--- src/rtl/seven_seg_mux_scanner.sv ---
// Purpose : time-multiplexed N-digit common-anode 7-segment scanner with an
//           inter-digit blanking guard, hex decode and per-frame input snapshot.
// Latency : all outputs registered; a frame is NUM_DIGITS*(BLANK_CYCLES+DWELL_CYCLES)
//           div_clk cycles, and the first frame starts on the edge that sees enable=1.
// Backpressure: none; enable=0 parks the scan in IDLE with the display dark on the next edge.
//
// Ports:
//   div_clk, reset_n        scan clock (rising edge), async active-low reset
//   enable                  run the scan; low darkens the display and parks at digit 0
//   digit_data/digit_en/dp  per-digit hex nibble, display enable, decimal point
//   an, seg, dp_n           active-low anodes, segments (seg[0]=a..seg[6]=g), decimal point
//   digit_sel, frame_start  digit being visited; one-cycle pulse on the first cycle of a frame
//
// Optional build macro: LEADING_ZERO_BLANK_EN -- darkens leading zero digits
// (value 0 and no decimal point on that digit and on every higher digit);
// digit 0 is never blanked.

module seven_seg_mux_scanner #(
    parameter int NUM_DIGITS   = 4,
    parameter int DWELL_CYCLES = 4,
    parameter int BLANK_CYCLES = 1
) (
    input  logic                          div_clk,
    input  logic                          reset_n,
    input  logic                          enable,
    input  logic [4*NUM_DIGITS-1:0]       digit_data,
    input  logic [NUM_DIGITS-1:0]         digit_en,
    input  logic [NUM_DIGITS-1:0]         dp,
    output logic [NUM_DIGITS-1:0]         an,
    output logic [6:0]                    seg,
    output logic                          dp_n,
    output logic [$clog2(NUM_DIGITS)-1:0] digit_sel,
    output logic                          frame_start
);

    localparam int SEL_W   = $clog2(NUM_DIGITS);
    localparam int CNT_MAX = (DWELL_CYCLES > BLANK_CYCLES) ? DWELL_CYCLES : BLANK_CYCLES;
    localparam int CNT_W   = $clog2(CNT_MAX + 1);

    localparam logic [SEL_W-1:0] LAST_SEL   = SEL_W'(NUM_DIGITS - 1);
    localparam logic [CNT_W-1:0] DWELL_LAST = CNT_W'(DWELL_CYCLES - 1);
    // Only meaningful when BLANK_CYCLES > 0; BLANK is unreachable otherwise.
    localparam logic [CNT_W-1:0] BLANK_LAST = CNT_W'(BLANK_CYCLES - 1);

    typedef enum logic [1:0] {
        IDLE  = 2'd0,
        BLANK = 2'd1,
        SHOW  = 2'd2
    } state_t;

    // Every digit visit starts here: the guard when one is configured.
    localparam state_t VISIT_ST = (BLANK_CYCLES > 0) ? BLANK : SHOW;

    state_t                    state, state_nxt;
    logic [CNT_W-1:0]          cnt, cnt_nxt;
    logic [SEL_W-1:0]          sel_nxt;
    logic                      fs_nxt;
    logic [4*NUM_DIGITS-1:0]   snap_data, snap_data_nxt;
    logic [NUM_DIGITS-1:0]     snap_en, snap_en_nxt;
    logic [NUM_DIGITS-1:0]     snap_dp, snap_dp_nxt;
    logic                      take_snap;
    logic [NUM_DIGITS-1:0]     sup_mask;
    logic [NUM_DIGITS-1:0]     an_nxt;
    logic [6:0]                seg_nxt;
    logic                      dp_n_nxt;

    function automatic logic [6:0] hex_to_seg(input logic [3:0] h);
        logic [6:0] s;
        s = 7'h7F;
        case (h)
            4'h0: s = 7'h40;
            4'h1: s = 7'h79;
            4'h2: s = 7'h24;
            4'h3: s = 7'h30;
            4'h4: s = 7'h19;
            4'h5: s = 7'h12;
            4'h6: s = 7'h02;
            4'h7: s = 7'h78;
            4'h8: s = 7'h00;
            4'h9: s = 7'h10;
            4'hA: s = 7'h08;
            4'hB: s = 7'h03;
            4'hC: s = 7'h46;
            4'hD: s = 7'h21;
            4'hE: s = 7'h06;
            4'hF: s = 7'h0E;
            default: s = 7'h7F;
        endcase
        return s;
    endfunction

`ifdef LEADING_ZERO_BLANK_EN
    // Walk down from the top digit; the run of suppressible digits ends at the
    // first non-zero value or lit decimal point.
    always_comb begin
        logic lead;
        lead     = 1'b1;
        sup_mask = '0;
        for (int i = NUM_DIGITS - 1; i > 0; i--) begin
            lead        = lead & (digit_data[4*i +: 4] == 4'h0) & ~dp[i];
            sup_mask[i] = lead;
        end
    end
`else
    assign sup_mask = '0;
`endif

    // Next-state, counter, digit pointer and snapshot control.
    always_comb begin
        state_nxt = state;
        cnt_nxt   = cnt;
        sel_nxt   = digit_sel;
        fs_nxt    = 1'b0;
        take_snap = 1'b0;

        case (state)
            IDLE: begin
                if (enable) begin
                    take_snap = 1'b1;
                    fs_nxt    = 1'b1;
                    sel_nxt   = '0;
                    cnt_nxt   = '0;
                    state_nxt = VISIT_ST;
                end
            end
            BLANK: begin
                if (cnt == BLANK_LAST) begin
                    cnt_nxt   = '0;
                    state_nxt = SHOW;
                end else begin
                    cnt_nxt = cnt + 1'b1;
                end
            end
            SHOW: begin
                if (cnt == DWELL_LAST) begin
                    cnt_nxt   = '0;
                    state_nxt = VISIT_ST;
                    if (digit_sel == LAST_SEL) begin
                        // Frame boundary: re-sample inputs so the next frame is coherent.
                        sel_nxt   = '0;
                        take_snap = 1'b1;
                        fs_nxt    = 1'b1;
                    end else begin
                        sel_nxt = digit_sel + 1'b1;
                    end
                end else begin
                    cnt_nxt = cnt + 1'b1;
                end
            end
            default: begin
                state_nxt = IDLE;
                cnt_nxt   = '0;
                sel_nxt   = '0;
            end
        endcase

        // Disable wins over everything: abandon the visit immediately.
        if (!enable) begin
            state_nxt = IDLE;
            cnt_nxt   = '0;
            sel_nxt   = '0;
            fs_nxt    = 1'b0;
            take_snap = 1'b0;
        end
    end

    // Suppressed digits are folded into the enable snapshot so the display
    // path only has to look at one mask.
    always_comb begin
        snap_data_nxt = snap_data;
        snap_en_nxt   = snap_en;
        snap_dp_nxt   = snap_dp;
        if (take_snap) begin
            snap_data_nxt = digit_data;
            snap_en_nxt   = digit_en & ~sup_mask;
            snap_dp_nxt   = dp;
        end
    end

    // Outputs are computed from the next-state values so the registered pins
    // line up with the registered state.
    always_comb begin
        an_nxt   = '1;
        seg_nxt  = 7'h7F;
        dp_n_nxt = 1'b1;
        if (state_nxt == SHOW && snap_en_nxt[sel_nxt]) begin
            an_nxt[sel_nxt] = 1'b0;
            seg_nxt         = hex_to_seg(snap_data_nxt[{sel_nxt, 2'b00} +: 4]);
            dp_n_nxt        = ~snap_dp_nxt[sel_nxt];
        end
    end

    always_ff @(posedge div_clk or negedge reset_n) begin
        if (!reset_n) begin
            state       <= IDLE;
            cnt         <= '0;
            digit_sel   <= '0;
            frame_start <= 1'b0;
            snap_data   <= '0;
            snap_en     <= '0;
            snap_dp     <= '0;
            an          <= '1;
            seg         <= 7'h7F;
            dp_n        <= 1'b1;
        end else begin
            state       <= state_nxt;
            cnt         <= cnt_nxt;
            digit_sel   <= sel_nxt;
            frame_start <= fs_nxt;
            snap_data   <= snap_data_nxt;
            snap_en     <= snap_en_nxt;
            snap_dp     <= snap_dp_nxt;
            an          <= an_nxt;
            seg         <= seg_nxt;
            dp_n        <= dp_n_nxt;
        end
    end

    // Two lit anodes would short two digits onto one segment bus.
    a_one_anode: assert property (@(posedge div_clk) disable iff (!reset_n) $onehot0(~an))
        else $error("more than one anode driven low: an=%b", an);

endmodule
--- config.mk ---
export PLATFORM = ihp-sg13g2
export DESIGN_NAME = seven_seg_mux_scanner
export DESIGN_NICKNAME = d
export VERILOG_FILES = /design/src/rtl/seven_seg_mux_scanner.sv
export SDC_FILE = /design/constraint.sdc
export NUM_CORES = 1
export LEC_CHECK = 0
export BUFFER_PORTS_ARGS = -buffer_cell sg13g2_buf_2
export CORE_MARGIN = 24
export CORE_UTILIZATION = 49
export DETAILED_ROUTE_END_ITERATION = 8
export PLACE_DENSITY = 0.76
export RECOVER_POWER = 50
export SLEW_MARGIN = 15
export SYNTH_ARGS = -nofsm -noshare
export SYNTH_HDL_FRONTEND = slang
export SYNTH_SLANG_ARGS = --single-unit
--- constraint.sdc ---
create_clock -name div_clk -period 1.5 [get_ports div_clk]
set_input_delay 0.075 -clock div_clk [delete_from_list [all_inputs] [get_ports div_clk]]
set_output_delay 0.075 -clock div_clk [all_outputs]
set_load 0.02 [all_outputs]
--- ihp-sg13g2_excerpts/config.mk ---
# From ihp-sg13g2/config.mk (excerpt)
# The design's config.mk overrides what is set with ?=.
export DONT_USE_CELLS += \
sg13g2_lgcp_1 \
sg13g2_sighold \
sg13g2_slgcp_1 \
sg13g2_dfrbp_2
export IO_PLACER_V ?= Metal2
export IO_PLACER_H ?= Metal3
export CORE_MARGIN ?= 17.5
export PLACE_DENSITY ?= 0.65
export MIN_ROUTING_LAYER    ?= Metal2
export MAX_ROUTING_LAYER    ?= Metal5
--- ihp-sg13g2_excerpts/tech.lef ---
# From ihp-sg13g2/lef/sg13g2_tech.lef (excerpt)
LAYER Metal2
  TYPE ROUTING ;
  DIRECTION VERTICAL ;
  PITCH 0.48 ;
  WIDTH 0.20 ;
END Metal2
LAYER Metal3
  TYPE ROUTING ;
  DIRECTION HORIZONTAL ;
  PITCH 0.42 ;
  WIDTH 0.20 ;
END Metal3
LAYER Metal4
  TYPE ROUTING ;
  DIRECTION VERTICAL ;
  PITCH 0.48 ;
  WIDTH 0.20 ;
END Metal4
LAYER Metal5
  TYPE ROUTING ;
  DIRECTION HORIZONTAL ;
  PITCH 0.42 ;
  WIDTH 0.20 ;
END Metal5
# From ihp-sg13g2/lef/sg13g2_stdcell.lef (excerpt)
SITE CoreSite
  CLASS CORE ;
  SIZE 0.48 BY 3.78 ;
END CoreSite
--- ihp-sg13g2_excerpts/setRC.tcl ---
# From ihp-sg13g2/setRC.tcl (excerpt)
# Resistance in kohm and capacitance in pF, per um of wire. Final timing uses extracted values instead.
set_layer_rc -layer Metal2 -resistance 2.53519E-03 -capacitance 1.69121E-04
set_layer_rc -layer Metal3 -resistance 1.54329E-03 -capacitance 1.82832E-04
set_layer_rc -layer Metal4 -resistance 6.31424E-04 -capacitance 1.66454E-04
set_layer_rc -layer Metal5 -resistance 6.84051E-04 -capacitance 8.57431E-05
set_wire_rc -signal -resistance 2.07259E-03 -capacitance 1.73072E-04
set_wire_rc -clock -resistance 2.48603E-03 -capacitance 1.44812E-04
--- ihp-sg13g2_excerpts/cells.lib ---
/* Parts of the Liberty data used for synthesis and timing (excerpt, values as in the source). It
   holds, for a selection of cell families, the type with the most total area after synthesis of the
   first run. It also covers part of the worst setup path after synthesis of the first run. Delay
   tables are given for some arcs of that path, cut to the rows and columns near its slews and
   loads. Where several tables fit an arc's edges, the slowest sets its delay; tables that set no
   delay on this path are left out. The other tables are samples, cut to their first index points.
   Other cells, attributes and tables are omitted. */
/* ihp-sg13g2/lib/sg13g2_stdcell_typ_1p20V_25C.lib */
library (sg13g2_stdcell_typ_1p20V_25C) {
  delay_model : table_lookup;
  capacitive_load_unit (1,pf);
  leakage_power_unit : "1pW";
  time_unit : "1ns";
  voltage_unit : "1V";
  input_threshold_pct_fall : 50;
  input_threshold_pct_rise : 50;
  nom_temperature : 25;
  nom_voltage : 1.2;
  output_threshold_pct_fall : 50;
  output_threshold_pct_rise : 50;
  slew_lower_threshold_pct_fall : 20;
  slew_lower_threshold_pct_rise : 20;
  slew_upper_threshold_pct_fall : 80;
  slew_upper_threshold_pct_rise : 80;
  operating_conditions (sg13g2_stdcell_typ_1p20V_25C) {
    process : 1;
    temperature : 25;
    voltage : 1.2;
  }
  power_lut_template (POWER_7x7ds1) {
    variable_1 : input_transition_time;
    variable_2 : total_output_net_capacitance;
  }
  lu_table_template (TIMING_DELAY_7x7ds1) {
    variable_1 : input_net_transition;
    variable_2 : total_output_net_capacitance;
  }
  power_lut_template (passive_POWER_7x1ds1) {
    variable_1 : input_transition_time;
  }
  cell (sg13g2_a22oi_1) {
    area : 10.8486;
    cell_leakage_power : 138.865;
    pin (Y) {
      direction : "output";
      function : "!((A1*A2)+(B1*B2))";
      timing () {
        related_pin : "A2";
        timing_sense : negative_unate;
        timing_type : combinational;
        when : "(A1 * B1)";
        cell_rise (TIMING_DELAY_7x7ds1) {
          index_1 ("0.0186, 0.0966, 0.174");
          index_2 ("0.001, 0.0234");
          values ( \
            "0.0613914, 0.19217", \
            "0.0914372, 0.225951", \
            "0.110246, 0.254308" \
          );
        }
      }
    }
    pin (A1) {
      direction : "input";
      capacitance : 0.00310361;
    }
    pin (A2) {
      direction : "input";
      capacitance : 0.00309569;
    }
    pin (B1) {
      direction : "input";
      capacitance : 0.00303787;
    }
    pin (B2) {
      direction : "input";
      capacitance : 0.00301539;
    }
  }
  cell (sg13g2_and3_1) {
    area : 12.7008;
    pin (X) {
      direction : "output";
      function : "(A*B*C)";
      timing () {
        related_pin : "C";
        timing_sense : positive_unate;
        timing_type : combinational;
        cell_fall (TIMING_DELAY_7x7ds1) {
          index_1 ("0.0186, 0.0966, 0.174");
          index_2 ("0.001, 0.0234");
          values ( \
            "0.0691248, 0.127808", \
            "0.107598, 0.167", \
            "0.133672, 0.194448" \
          );
        }
      }
    }
    pin (A) {
      direction : "input";
      capacitance : 0.00253572;
    }
    pin (B) {
      direction : "input";
      capacitance : 0.00251441;
    }
    pin (C) {
      direction : "input";
      capacitance : 0.00252248;
    }
  }
  cell (sg13g2_buf_8) {
    area : 23.5872;
    pin (X) {
      direction : "output";
      function : "A";
      timing () {
        related_pin : "A";
        timing_sense : positive_unate;
        timing_type : combinational;
        cell_fall (TIMING_DELAY_7x7ds1) {
          index_1 ("0.0186, 0.0966");
          index_2 ("0.001, 0.1872");
          values ( \
            "0.0630408, 0.128584", \
            "0.100198, 0.166951" \
          );
        }
      }
    }
    pin (A) {
      direction : "input";
      capacitance : 0.00856578;
    }
  }
  cell (sg13g2_dfrbpq_1) {
    area : 48.9888;
    cell_leakage_power : 510.516;
    pin (Q) {
      direction : "output";
      function : "IQ";
      timing () {
        related_pin : "CLK";
        timing_sense : non_unate;
        timing_type : rising_edge;
        cell_rise (TIMING_DELAY_7x7ds1) {
          index_1 ("0.0186, 0.0966");
          index_2 ("0.0234, 0.039");
          values ( \
            "0.221556, 0.264872", \
            "0.259702, 0.303134" \
          );
        }
      }
    }
    pin (CLK) {
      direction : "input";
      capacitance : 0.00276968;
      internal_power () {
        rise_power (passive_POWER_7x1ds1) {
          index_1 ("0.0186, 0.0966, 0.174");
          values ( \
            "0.0110468, 0.0106605, 0.0106869" \
          );
        }
      }
    }
    pin (D) {
      direction : "input";
      capacitance : 0.00141962;
    }
    pin (RESET_B) {
      direction : "input";
      capacitance : 0.00508666;
    }
    ff (IQ,IQN) {
      clear : "RESET_B'";
      clocked_on : "CLK";
      next_state : "D";
    }
  }
  cell (sg13g2_inv_1) {
    area : 5.4432;
    cell_leakage_power : 63.0032;
    pin (Y) {
      direction : "output";
      function : "!(A)";
    }
    pin (A) {
      direction : "input";
      capacitance : 0.00286745;
    }
  }
  cell (sg13g2_mux2_1) {
    area : 18.144;
    cell_leakage_power : 246.339;
    pin (X) {
      direction : "output";
      function : "(!S*A0)+(S*A1)";
      timing () {
        related_pin : "S";
        timing_sense : positive_unate;
        timing_type : combinational;
        when : "(!A0 * A1)";
        cell_fall (TIMING_DELAY_7x7ds1) {
          index_1 ("0.0186, 0.0966, 0.174");
          index_2 ("0.001, 0.0234");
          values ( \
            "0.108231, 0.174103", \
            "0.13872, 0.20482", \
            "0.160688, 0.228133" \
          );
        }
      }
      internal_power () {
        related_pin : "S";
        rise_power (POWER_7x7ds1) {
          index_1 ("0.0186, 0.0966");
          index_2 ("0.001, 0.0234, 0.039");
          values ( \
            "0.00907677, 0.00945737, 0.00948487", \
            "0.00898543, 0.00934673, 0.00940513" \
          );
        }
      }
    }
    pin (A0) {
      direction : "input";
      capacitance : 0.00278055;
    }
    pin (A1) {
      direction : "input";
      capacitance : 0.00288461;
    }
    pin (S) {
      direction : "input";
      capacitance : 0.00505031;
    }
  }
  cell (sg13g2_nand2_2) {
    area : 10.8864;
    pin (Y) {
      direction : "output";
      function : "!(A*B)";
      timing () {
        related_pin : "B";
        timing_sense : negative_unate;
        timing_type : combinational;
        cell_fall (TIMING_DELAY_7x7ds1) {
          index_1 ("0.0186, 0.0966");
          index_2 ("0.001, 0.0468");
          values ( \
            "0.0335398, 0.133185", \
            "0.0573555, 0.170153" \
          );
        }
      }
    }
    pin (A) {
      direction : "input";
      capacitance : 0.00559162;
    }
    pin (B) {
      direction : "input";
      capacitance : 0.00571313;
    }
  }
  cell (sg13g2_nor4_2) {
    area : 21.7728;
    pin (Y) {
      direction : "output";
      function : "!(A+B+C+D)";
      timing () {
        related_pin : "B";
        timing_sense : negative_unate;
        timing_type : combinational;
        cell_rise (TIMING_DELAY_7x7ds1) {
          index_1 ("0.0186, 0.0966");
          index_2 ("0.001, 0.0468, 0.078");
          values ( \
            "0.106402, 0.381209, 0.565723", \
            "0.131772, 0.407908, 0.592791" \
          );
        }
      }
    }
    pin (A) {
      direction : "input";
      capacitance : 0.00575888;
    }
    pin (B) {
      direction : "input";
      capacitance : 0.00571716;
    }
    pin (C) {
      direction : "input";
      capacitance : 0.00567206;
    }
    pin (D) {
      direction : "input";
      capacitance : 0.00553397;
    }
  }
  cell (sg13g2_o21ai_1) {
    area : 9.072;
    cell_leakage_power : 126.64;
    pin (Y) {
      direction : "output";
      function : "!((A1+A2)*B1)";
    }
    pin (A1) {
      direction : "input";
      capacitance : 0.00337155;
    }
    pin (A2) {
      direction : "input";
      capacitance : 0.0033406;
    }
    pin (B1) {
      direction : "input";
      capacitance : 0.00320963;
    }
  }
}
# After elaboration in Yosys (flattened, before gate mapping)
# Memory sizes are Yosys's and may differ from the RTL's.
# Cells that the tools add are included.
# word_totals
ff_bits,44
mem_bits_ro,112
in_bits,27
output_inout_bits,15
wordCells,55
mem_count,1
# classes
addsub,2
order_cmp,2
eq_ne,5
shifts,1
n_mux,28
n_bitwise,2
n_reduce_logical,4
# mem_list
name,depth,width,read_ports,rd_ports_with_merged_regs,write_ports,line_no,text
(name not given),16,7,1,0,0,70,case (h)
# op_table
operator,n
$mux 16,1
$shiftx 16x5->4,1
$mux 2,6
$mux 4,3
$mux 3,3
$mux 1,7
$mux 7,1
$eq 2x2->1 const B,3
$pmux 2 s3,1
$pmux 3 s2,1
$bmux 1 s2,2
$not 4->4,1
$pmux 2 s2,1
$add 3x1->3 const B,1
$eq 3x2->1 const B,1
$logic_not 3->1,1
$lt 2x3->1 const B,1
$add 2x1->2 const B,1
$demux 1 s2,1
$eq 2x1->1 const B,1
$ge 2x1->1 const B,1
$logic_and 1x1->1,2
$logic_not 2->1,1
$pmux 1 s2,1
$not 1->1,1

# Depth between registers and ports, before layout
# Gate-level depths: netlist of the first run.
# logic_depth
depth_word,11
mapped_depth,12
ltp_nobuf,9

# Worst setup path after synthesis of the first run
# OpenSTA, ideal clock, no wires.
# synth_path
kind,reg-to-reg
from,register digit_sel[0]
to,register seg[3]
setup_ns,0.135
arrival_time_ns,1.456
required_ns,1.365
slack_ns,-0.090
path_stages_with_launch,12
path_buffers,2
period_less_slack_ns,1.590
cell_sequence,dfrbpq_1 -> nand3_1 -> o21ai_1 -> nand3b_1 -> buf_4 -> buf_8 -> mux2_1 -> a22oi_1 -> nand2_2 -> nor2b_2 -> and3_1 -> nor4_2
# synth_between
elab_cells_between_ends,18
classes_between,add/sub: 1; eq/ne: 1; shift: 1; mux: 13; reduce/logical: 1; memory: 1
# synth_rtl
item,line_no,text
start: declaration,32,"output logic [$clog2(NUM_DIGITS)-1:0] digit_sel,"
start signal: assignment,208,digit_sel <= sel_nxt;
$eq 2x2->1,138,if (digit_sel == LAST_SEL) begin
$mux 1,138,
$mux 1,135,if (cnt == DWELL_LAST) begin
$pmux 1 s2,116,case (state)
$mux 1,158,if (!enable) begin
$mux 16,173,if (take_snap) begin
named net snap_data_nxt[14],58,"logic [4*NUM_DIGITS-1:0] snap_data, snap_data_nxt;"
$shiftx 16x5->4,188,"seg_nxt = hex_to_seg(snap_data_nxt[{sel_nxt, 2'b00} +: 4]);"
$mem_v2 16x7,-,
$mux 7,186,if (state_nxt == SHOW && snap_en_nxt[sel_nxt]) begin
end signal: assignment,214,seg <= seg_nxt;
end: declaration,30,"output logic [6:0] seg,"
# The timed path passes the listed nets, and every way through them passes these cells. The select of a mux whose other input is x is not followed.

# Worst setup path after layout of the first run
# layout_path
from,register cnt[0]
to,register seg[3]
# layout_between
elab_cells_between_ends,21
classes_between,eq/ne: 2; shift: 1; mux: 15; reduce/logical: 2; memory: 1
# layout_rtl
item,line_no,text
start: declaration,55,"logic [CNT_W-1:0] cnt, cnt_nxt;"
start signal: assignment,207,cnt <= cnt_nxt;
$eq 3x2->1,135,
$mux 1,135,
$pmux 1 s2,116,
$mux 1,158,
$mux 16,173,
named net snap_data_nxt[6],58,
$shiftx 16x5->4,188,
$mem_v2 16x7,-,
$mux 7,186,
# The timed path passes the listed nets, and every way through them passes these cells. The select of a mux whose other input is x is not followed.

# Cells and area after synthesis of the first run, for the excerpt's cell types
# synth_cells_by_type
lib_cell,n,area_um2
dfrbpq_1,44,2155.5
mux2_1,24,435.5
a22oi_1,12,130.2
inv_1,20,108.9
o21ai_1,11,99.8
buf_8,1,23.6
nand2_2,2,21.8
nor4_2,1,21.8
and3_1,1,12.7
other types (22),70,698.5
all cells,186,3708.2

# Cell delays on the worst setup path before layout of the first run
# OpenSTA, ideal clock, no wires.
# synth_launch
kind,reg-to-reg
launch_clk_at_ns,0.0000
# synth_arcs
lib_cell,pins,edges,input_slew_ns,load_cap_pF,cell_delay_ns,out_arrival_ns
dfrbpq_1,CLK->Q,rise->rise,0.0000,0.0290,0.2280,0.2280
nand3_1,C->Y,rise->fall,0.1256,0.0090,0.1411,0.3692
o21ai_1,A1->Y,fall->rise,0.1071,0.0031,0.1131,0.4823
nand3b_1,C->Y,rise->fall,0.0746,0.0036,0.0941,0.5764
buf_4,A->X,fall->fall,0.0602,0.0370,0.1076,0.6839
buf_8,A->X,fall->fall,0.0436,0.0500,0.0923,0.7763
mux2_1,S->X,fall->fall,0.0348,0.0045,0.1248,0.9011
a22oi_1,A2->Y,fall->rise,0.0394,0.0060,0.0985,0.9996
nand2_2,B->Y,rise->fall,0.0920,0.0257,0.1163,1.1159
nor2b_2,B_N->Y,fall->fall,0.0954,0.0145,0.1242,1.2401
and3_1,C->X,fall->fall,0.0418,0.0085,0.1002,1.3403
nor4_2,B->Y,fall->rise,0.0387,0.0014,0.1154,1.4557
# synth_capture
arrival_time_ns,1.4557
required_ns,1.3654
slack_ns,-0.0903

==> results of run 1 <==
-- placed cells by master, fill, tap and decap left out, types with 3 or more instances in the layout --
master,synthesis,layout
or2_1,3,3
buf_1,3,60
and2_1,6,3
and2_2,0,3
mux2_1,24,24
a21oi_1,7,6
inv_1,20,23
nor2_1,11,8
buf_4,3,11
buf_8,1,6
a22oi_1,12,12
nor2b_1,5,4
nor2b_2,2,3
nor4_2,1,3
nor2_2,0,3
a221oi_1,5,5
xnor2_1,3,3
nand2_1,7,6
nand2_2,2,3
o21ai_1,11,11
dfrbpq_1,44,40
dfrbpq_2,0,4
buf_2,1,46
-- through the flow --
step	worst slack, ns	instance area (sq um)
after global routing	-0.2803	4906
after CTS	-0.08664	4743
final	-0.1412	4906
after global placement	-0.09691	4418
after detailed placement	-0.1253	4418
after floorplan	-0.01847	3718
-- cell type report --
type | instances | area (sq um)
Multi-Input combinational cell | 114 | 1412
Sequential cell | 44 | 2163
Fill cell | 340 | 2319
Clock buffer | 12 | 152.4
Timing Repair Buffer | 112 | 1047
Inverter | 20 | 110.7
Clock inverter | 4 | 21.77
-- sequential cells by signal (all words and copies together), names as in the netlist --
name,flops
snap_en,4
frame_start,1
seg,7
dp_n,1
state,2
snap_dp,4
an,4
cnt,3
digit_sel,2
snap_data,16
-- per-layer routing --
metal	vias to the layer above	global-route usage, %	wire [um]
Metal3	53	8.885	3301
Metal5	-	0	0
Metal4	2	0.2044	276
Metal2	770	15.13	4039
Metal1	913	-	-
-- logic make-up after synthesis --
kind of cell              after synthesis  share of synthesized area [%]
AOI/OAI and AO/OA                      37                          10.61
xor gates and xnor gates                3                          1.174
buffers and inverters                  28                          5.578
DFF                                    44                          58.13
muxes                                  24                          11.74
and+or+nand+nor                        50                          12.77
-- worst paths after layout --
kind | start | cells after the start | end
worst min register to register | snap_data[13]$_DFF_PN0_ | 1 | snap_data[13]$_DFF_PN0_
worst max register to register | cnt[0]$_DFF_PN0_ | 12 | seg[3]$_DFF_PN1_
worst max-delay path | cnt[0]$_DFF_PN0_ | 12 | seg[3]$_DFF_PN1_
max in group asynchronous | reset_n | 3 | snap_data[14]$_DFF_PN0_
min in group asynchronous | reset_n | 1 | state[0]$_DFF_PN0_
worst min-delay path | enable | 3 | state[1]$_DFF_PN0_
-- power groups by stage --
stage	clock [mW]	sequential, mW	combinational [mW]
floorplan	0	2.26	0.821
global placement	0	2.27	1.17
detailed placement	0	2.27	1.21
CTS	0.525	2.25	1.33
global route	0.575	2.27	1.62
finish	0.519	2.24	1.49
-- timing repair --
action | 4_1_cts | 5_1_grt
setup buffers | 8 | 9
endpoints found under the setup margin | 12 | 12
pin swaps | 10 | 13
resized for setup | 16 | 12
hold endpoints to repair | 0 | 0
-- critical path, delay by kind of cell, from the launching register on --
kind / cells / cell delay [ns]
compound gates: 3 / 0.34
buf+inv: 3 / 0.29
flops: 1 / 0.20
mux: 1 / 0.14
simple gates: 5 / 0.54
==> flow_metrics.tcl, run 1 <==
set metrics [dict create \
    firstDrtPassIters 4 \
    drive_above_1_share_pct 29.08 \
    synth.most_common_cell "dfrbpq_1" \
    num_vias 1738 \
    cts.sink_count 44 \
    ant_nets 0 \
    layout.cells.non_filler 306 \
    r2r_setup_slack_ns -0.14 \
    die_w_um 135.0 \
    postCtsHoldBufs 0 \
    hp-class "in -> reg" \
    ys_seq_elements 44 \
    hold_ws_ns 0.03821 \
    grt_pass1_vias 1842 \
    num-nets-final 328 \
    die-area_sq_um 18220 \
    start_util_pct 51.33 \
    detail_route.iter0.violations 74 \
    grt-ovfl-total 0 \
    synth_top_area_cell "dfrbpq_1" \
    drv_slew 0 \
    wl_per_cell_um 24.90 \
    netlist_top_cells_count "dfrbpq_1 (44), mux2_1 (24), inv_1 (20), a22oi_1 (12)" \
    pin_count 42 \
    synth.distinct_cells 31 \
    syn_nets 213 \
    finalPower_mw 4.251 \
    sw_frac_of_total_pct 24.71 \
    viasPerCell 5.680 \
    drc 0 \
    cts_buffers 9 \
    slew-limit-headroom_pct 90.69 \
    cp-end-kind "register" \
    core_area_sq_um 7225 \
    yosys-top-cells-area "dfrbpq_1 (58%), mux2_1 (12%), a22oi_1 (3.5%), inv_1 (2.9%), o21ai_1 (2.7%)" \
    root_buffer "buf_4" \
    clock_skew_ns 0.008780 \
    leakage_nw 178.2 \
    yosysWarnings 1 \
    taps 0 \
    die_height_um 135.0 \
    cts_buffer_depth 2 \
    io_buffer_count 41 \
    diodes 0 \
    place_inst 273 \
    p_seq_share_pct 52.8 \
    max_cap_violations 0 \
    slowest_delay_ns 0.20 \
    timing.critical_path.mode_cell "o21ai_1" \
    syn_inst 186 \
    grt_usage_pct 5.866 \
    crit_fanout 8 \
    grt_pass1_wl_um 11640 \
    powerDensity_nw_per_um2 866.5 \
    period_share_pct 109.4 \
    tns_ns -1.263 \
    min_period_ns 1.641 \
    dp_hpwl_um 5539 \
    crit_type "reg -> reg" \
    fin_util_pct 67.91 \
    rsz0062_at_grt "true" \
    antenna_found_initial 0 \
    drt-total-wl_um 7618 \
    fin_ws_ns -0.1412 \
    place_congestion 0.4869 \
    power_frac_comb_pct 35.0 \
    cp.required_ns 1.61 \
    p_int_mw 3.200 \
    switchingPower_mw 1.051 \
    clk_pin_slew_worst_paths_ns 0.05 \
    setup_violations 12 \
    ys.flop_type "dfrbpq_1" \
    hold_viol 0 \
    rows 22 \
    netlist.area_leader.share_pct 58.13 \
    worst_pin_slew_ns 0.2334 \
    violations "setup timing" \
    netlist_area_sq_um 3709 \
    clkLatencyLatePin_ns 0.23 \
    worstPathArrival_ns 1.75 \
    crit_path_top_delay_cell "dfrbpq_2" \
    htree_levels 3 \
    syn2layout_area_growth_pct 32.29 \
    status "finished with violations" \
    drv_fanout 0 \
    clock.fmax_mhz 609.3 \
    clockPowerShare_pct 12.2 \
    avgSynthCellArea_sq_um 19.94 \
    path_cells "nand3_1, o21ai_1, nand3b_1, buf_4, buf_8, mux2_1, a22oi_1, nand2_2, nand2b_2, buf_1, o21ai_1, nor4_2" \
    cts_tree "built" \
    peakVddDrop_mv 5.355 \
    yosysSeqAreaShare_pct 58.13 \
    grt_max_degree 9 \
    startpoint_type "register" \
]
(Power assumes the default switching activity.)
==> inputs of run 2 (changes only) <==
Settings changed: CORE_ASPECT_RATIO set to 1.75.
==> run 2 against run 1 <==
The flow still finishes with violations (setup timing). Combinational power is 4% lower. Global-route usage fell by 0.070 points. Setup slack better by 0.0033 ns. Critical path depth unchanged. Sequential share of layout area grew 0.34 points. Core utilization decreased by 0.25 points. Clock power shrank 1%. Design area decreased by 0.59%. Wire length shrank 2.8%. Critical endpoint is now seg[5]$_DFF_PN1_.
==> flow_metrics.tcl, run 2 (same netlist as run 1, synthesis figures left out) <==
set metrics [dict create \
    fin_util_pct 67.66 \
    io_buffer_count 41 \
    num_vias 1716 \
    final_common_cell "buf_1" \
    drive_above_1_share_pct 31.77 \
    hold_ws_ns 0.03259 \
    max_cap_violations 0 \
    final_cell_area_sq_um 4877 \
    start_util_pct 51.45 \
    cts_buffer_depth 2 \
    grt_pass1_wl_um 11280 \
    layout.cells.non_filler 299 \
    firstDrtPassIters 4 \
    clk_pin_slew_worst_paths_ns 0.05 \
    fin_ws_ns -0.1379 \
    drv_fanout 0 \
    largest_register_ffs 16 \
    cts_tree "built" \
    period_share_pct 109.2 \
    peakVddDrop_mv 12.26 \
    die-area_sq_um 18550 \
    detail_route.iter0.violations 110 \
    die_height_um 163.1 \
    clkLatencyLatePin_ns 0.23 \
    postCtsHoldBufs 0 \
    reg_top3 "snap_data (16), seg (7)" \
    root_buffer "buf_4" \
    top_register "snap_data" \
    placed_cell_area_sq_um 4442 \
    slew-limit-headroom_pct 89.76 \
    htree_levels 3 \
    violations "setup timing" \
    drt-total-wl_um 7403 \
    cp.required_ns 1.57 \
    cts_buffers 9 \
    core_area_sq_um 7209 \
    antenna_found_initial 0 \
    wl_per_cell_um 24.76 \
    min_period_ns 1.638 \
    cp-end-kind "register" \
    worstPathArrival_ns 1.71 \
    crit_type "reg -> reg" \
    r2r_setup_slack_ns -0.14 \
    drv_slew 0 \
    drc 0 \
    grt-ovfl-total 0 \
    dp_hpwl_um 5659 \
    hp-class "in -> reg" \
    worst_pin_slew_ns 0.2567 \
    pin_count 42 \
    cts.sink_count 44 \
    place_congestion 0.4715 \
    status "finished with violations" \
    diodes 0 \
    place_inst 270 \
    leakage_nw 176.7 \
    num-nets-final 321 \
    grt_max_degree 9 \
    viasPerCell 5.739 \
    clock.fmax_mhz 610.5 \
    crit_fanout 8 \
    taps 0 \
    startpoint_type "register" \
    rows 29 \
    syn2layout_area_growth_pct 31.51 \
    ant_nets 0 \
    setup_violations 10 \
    die_w_um 113.8 \
    powerDensity_nw_per_um2 859.7 \
    layout_common_cells "buf_1 (50), buf_2 (46), dfrbpq_1 (38), mux2_1 (24), inv_1 (23)" \
    rsz0062_at_grt "true" \
    hold_viol 0 \
    clock_skew_ns 0.009061 \
    grt_pass1_vias 1676 \
    grt_usage_pct 5.796 \
]
run 2: cell count changes in the layout (fill, tap and decap cells not counted), sizes merged:
cell	previous run	this run
buf	124	117
run 2: layer usage:
layer	up-vias	routed length (um)	GRT usage (%)
Metal2	758	4523	17.22
Metal1	901	-	-
Metal5	-	29	0
Metal3	54	2526	7.130
Metal4	3	323	0
run 2: area by class of cell:
cell class | instances | area, sq um
Inverter | 20 | 110.7
Clock inverter | 4 | 21.77
Clock buffer | 12 | 152.4
Fill cell | 362 | 2332
Timing Repair Buffer | 105 | 1023
Multi-Input combinational cell | 114 | 1403
Sequential cell | 44 | 2166
run 2: critical path: stages, from the launching register on:
cell and delay, ns:
dfrbpq_2 0.20, nand3_1 0.11, o21ai_1 0.14, nand3b_1 0.11, buf_4 0.10, buf_8 0.09, mux2_1 0.15, a22oi_1 0.11
and2_2 0.14, buf_8 0.09, nor2_2 0.04, buf_1 0.07, a221oi_1 0.15
run 2: final timing paths:
| path | startpoint | endpoint | cells past startpoint |
|---|---|---|---|
| setup / recovery | cnt[1]$_DFF_PN0_ | seg[5]$_DFF_PN1_ | 12 |
| hold / removal | enable | cnt[0]$_DFF_PN0_ | 3 |
| setup reg to reg | cnt[1]$_DFF_PN0_ | seg[5]$_DFF_PN1_ | 12 |
| hold reg to reg | snap_data[14]$_DFF_PN0_ | snap_data[14]$_DFF_PN0_ | 1 |
| max in group asynchronous | reset_n | snap_data[0]$_DFF_PN0_ | 3 |
| min in group asynchronous | reset_n | digit_sel[0]$_DFF_PN0_ | 1 |
run 2: through the flow:
stage | power (mW) | setup WS [ns] | TNS (ns)
finish | 4.193 | -0.1379 | -1.009
global route | 4.416 | -0.2644 | -2.325
CTS | 4.072 | -0.1239 | -0.7532
detailed placement | 3.498 | -0.1346 | -0.7991
global placement | 3.468 | -0.08795 | -0.4566
floorplan | 3.077 | -0.01847 | -0.01847
run 2: where the power goes:
part / internal, mW / total (mW) / switching, mW
clock network: 0.251 / 0.514 / 0.263
registers: 2.17 / 2.25 / 0.0793
logic: 0.756 / 1.43 / 0.675
run 2: timing repair:
item | in CTS | in global routing
setup endpoints to repair | 12 | 12
setup buffers | 7 | 6
gates resized for setup | 12 | 19
pin swaps | 1 | 14
==> inputs of run 3 (changes only) <==
Settings changed: ABC_CLOCK_PERIOD_IN_PS set to 1500, CORE_UTILIZATION 49 to 41, PLACE_DENSITY 0.76 to 0.66.
==> run 3 against run 2 <==
The flow still finishes with violations (setup timing). Clock-buffer cell count unchanged. Critical path depth increased by 1. Sequential power about the same. Via count down 0.93%. Critical path type unchanged. Highest routed layer is now Metal4.
==> flow_metrics.tcl, run 3 (same netlist as run 1, synthesis figures left out) <==
set metrics [dict create \
    drive_above_1_share_pct 30.25 \
    ff2ff_path_depth 13 \
    viasPerCell 5.414 \
    cp-end-kind "register" \
    p_int_mw 3.256 \
    cts_buffers 9 \
    rsz0062_at_grt "true" \
    start_util_pct 42.87 \
    worstPathArrival_ns 1.79 \
    antenna_found_initial 0 \
    cp.required_ns 1.58 \
    endpoint "seg[1]$_DFF_PN1_" \
    die_w_um 119.9 \
    grt_pass1_vias 1742 \
    p_seq_share_pct 52.0 \
    drv_fanout 0 \
    drc 0 \
    power_frac_comb_pct 36.1 \
    fin_util_pct 57.63 \
    top_register "snap_data" \
    max_cap_violations 0 \
    root_buffer "buf_4" \
    diodes 0 \
    period_share_pct 114.3 \
    io_buffer_count 41 \
    r2r-end "seg[1]$_DFF_PN1_" \
    clkLatencyLatePin_ns 0.23 \
    place_congestion 0.4895 \
    taps 0 \
    largest_register_ffs 16 \
    switchingPower_mw 1.056 \
    status "finished with violations" \
    clk_pin_slew_worst_paths_ns 0.05 \
    fin_ws_ns -0.2149 \
    cts.sink_count 44 \
    die-area_sq_um 20840 \
    clock.fmax_mhz 583.1 \
    powerDensity_nw_per_um2 864.9 \
    grt_pass1_wl_um 11640 \
    clock_skew_ns 0.006155 \
    min_period_ns 1.715 \
    peakVddDrop_mv 6.093 \
    leakage_nw 259.1 \
    final_common_cell "buf_1" \
    cts_tree "built" \
    cp-startpoint "cnt[0]$_DFF_PN0_" \
    sw_frac_of_total_pct 24.48 \
    grt_max_degree 9 \
    num_vias 1700 \
    postCtsHoldBufs 0 \
    r2r_setup_slack_ns -0.21 \
    startpoint_type "register" \
    setup_violations 12 \
    wl_per_cell_um 24.14 \
    layout_common_cells "buf_1 (61), buf_2 (52), dfrbpq_1 (40), mux2_1 (24), inv_1 (23)" \
    core_area_sq_um 8651 \
    grt_usage_pct 5.219 \
    drt-total-wl_um 7579 \
    die_height_um 173.8 \
    htree_levels 3 \
    ant_nets 0 \
    num-nets-final 336 \
    clockPowerShare_pct 11.9 \
    tns_ns -1.803 \
    reg_top3 "snap_data (16), seg (7)" \
    slew-limit-headroom_pct 91.18 \
    detail_route.iter0.violations 73 \
    syn2layout_area_growth_pct 34.44 \
    layout.cells.non_filler 314 \
    dp_hpwl_um 5924 \
    timing.rr.start "cnt[0]$_DFF_PN0_" \
    place_inst 282 \
    hp-class "in -> reg" \
    cts_buffer_depth 2 \
    crit_type "reg -> reg" \
    hold_viol 0 \
    firstDrtPassIters 4 \
    violations "setup timing" \
    grt-ovfl-total 0 \
    rows 32 \
    pin_count 42 \
    drv_slew 0 \
    fill_cells 479 \
    crit_fanout 7 \
    worst_pin_slew_ns 0.2211 \
]
-- run 3: layout make-up --
type	instances	area, sq um	area share, %
inverter	20	121.6	2.438
sequential	44	2163	43.38
timing repair buffer	120	1136	22.78
clock inverter	4	21.77	0.4367
clock buffer	12	152.4	3.057
multi-input combinational	114	1392	27.91
-- run 3: worst max-delay path, cell delays in order (launching register included) --
cell,delay (ns)
dfrbpq_2,0.20
nand3_1,0.11
o21ai_1,0.12
nand3b_1,0.10
buf_4,0.11
buf_16,0.08
buf_16,0.07
mux2_1,0.13
a22oi_1,0.09
and2_2,0.18
buf_8,0.10
inv_8,0.02
xnor2_1,0.08
a221oi_1,0.17
-- run 3: worst min path at each step --
stage,slack (ns),depth (start not counted),start,endpoint
2_1_floorplan,0.16,2,enable,state[1]$_DFF_PN0_
3_3_place_gp,0.27,3,enable,state[0]$_DFF_PN0_
3_5_place_dp,0.27,3,enable,state[0]$_DFF_PN0_
4_1_cts,0.02,3,enable,state[0]$_DFF_PN0_
5_1_grt,0.03,3,enable,state[0]$_DFF_PN0_
6_report,0.03,3,enable,state[0]$_DFF_PN0_
-- run 3: through the flow --
stage	worst slack (ns)	cell area, sq um	power, mW	hold slack [ns]
floorplan	-0.01847	3718	3.077	0.1649
global placement	-0.2451	4500	3.511	0.2668
detailed placement	-0.2830	4500	3.535	0.2682
CTS	-0.1949	4835	4.182	0.02348
global route	-0.3220	4986	4.542	0.03338
finish	-0.2149	4986	4.312	0.02804
-- run 3: power by group through the flow --
stage / logic, mW / clock network (mW) / registers [mW]
2_1_floorplan: 0.821 / 0 / 2.26
3_3_place_gp: 1.26 / 0 / 2.25
3_5_place_dp: 1.27 / 0 / 2.26
4_1_cts: 1.42 / 0.522 / 2.24
5_1_grt: 1.70 / 0.568 / 2.27
6_report: 1.56 / 0.512 / 2.24
-- run 3: repair_timing --
| action | CTS | global route |
|---|---|---|
| pin swaps | 8 | 18 |
| setup buffers | 8 | 10 |
| hold endpoints to repair | 0 | 0 |
| gates resized for setup | 13 | 15 |
| setup endpoints to repair | 12 | 12 |
-- run 3: per-layer routing --
layer	global-route usage [%]	share of wire, %	wire, um	vias to the layer above
Metal1	-	-	-	931
Metal2	15.22	63	4760	745
Metal3	6.573	36	2695	24
Metal5	0	0	0	-
Metal4	0	1.6	123	0
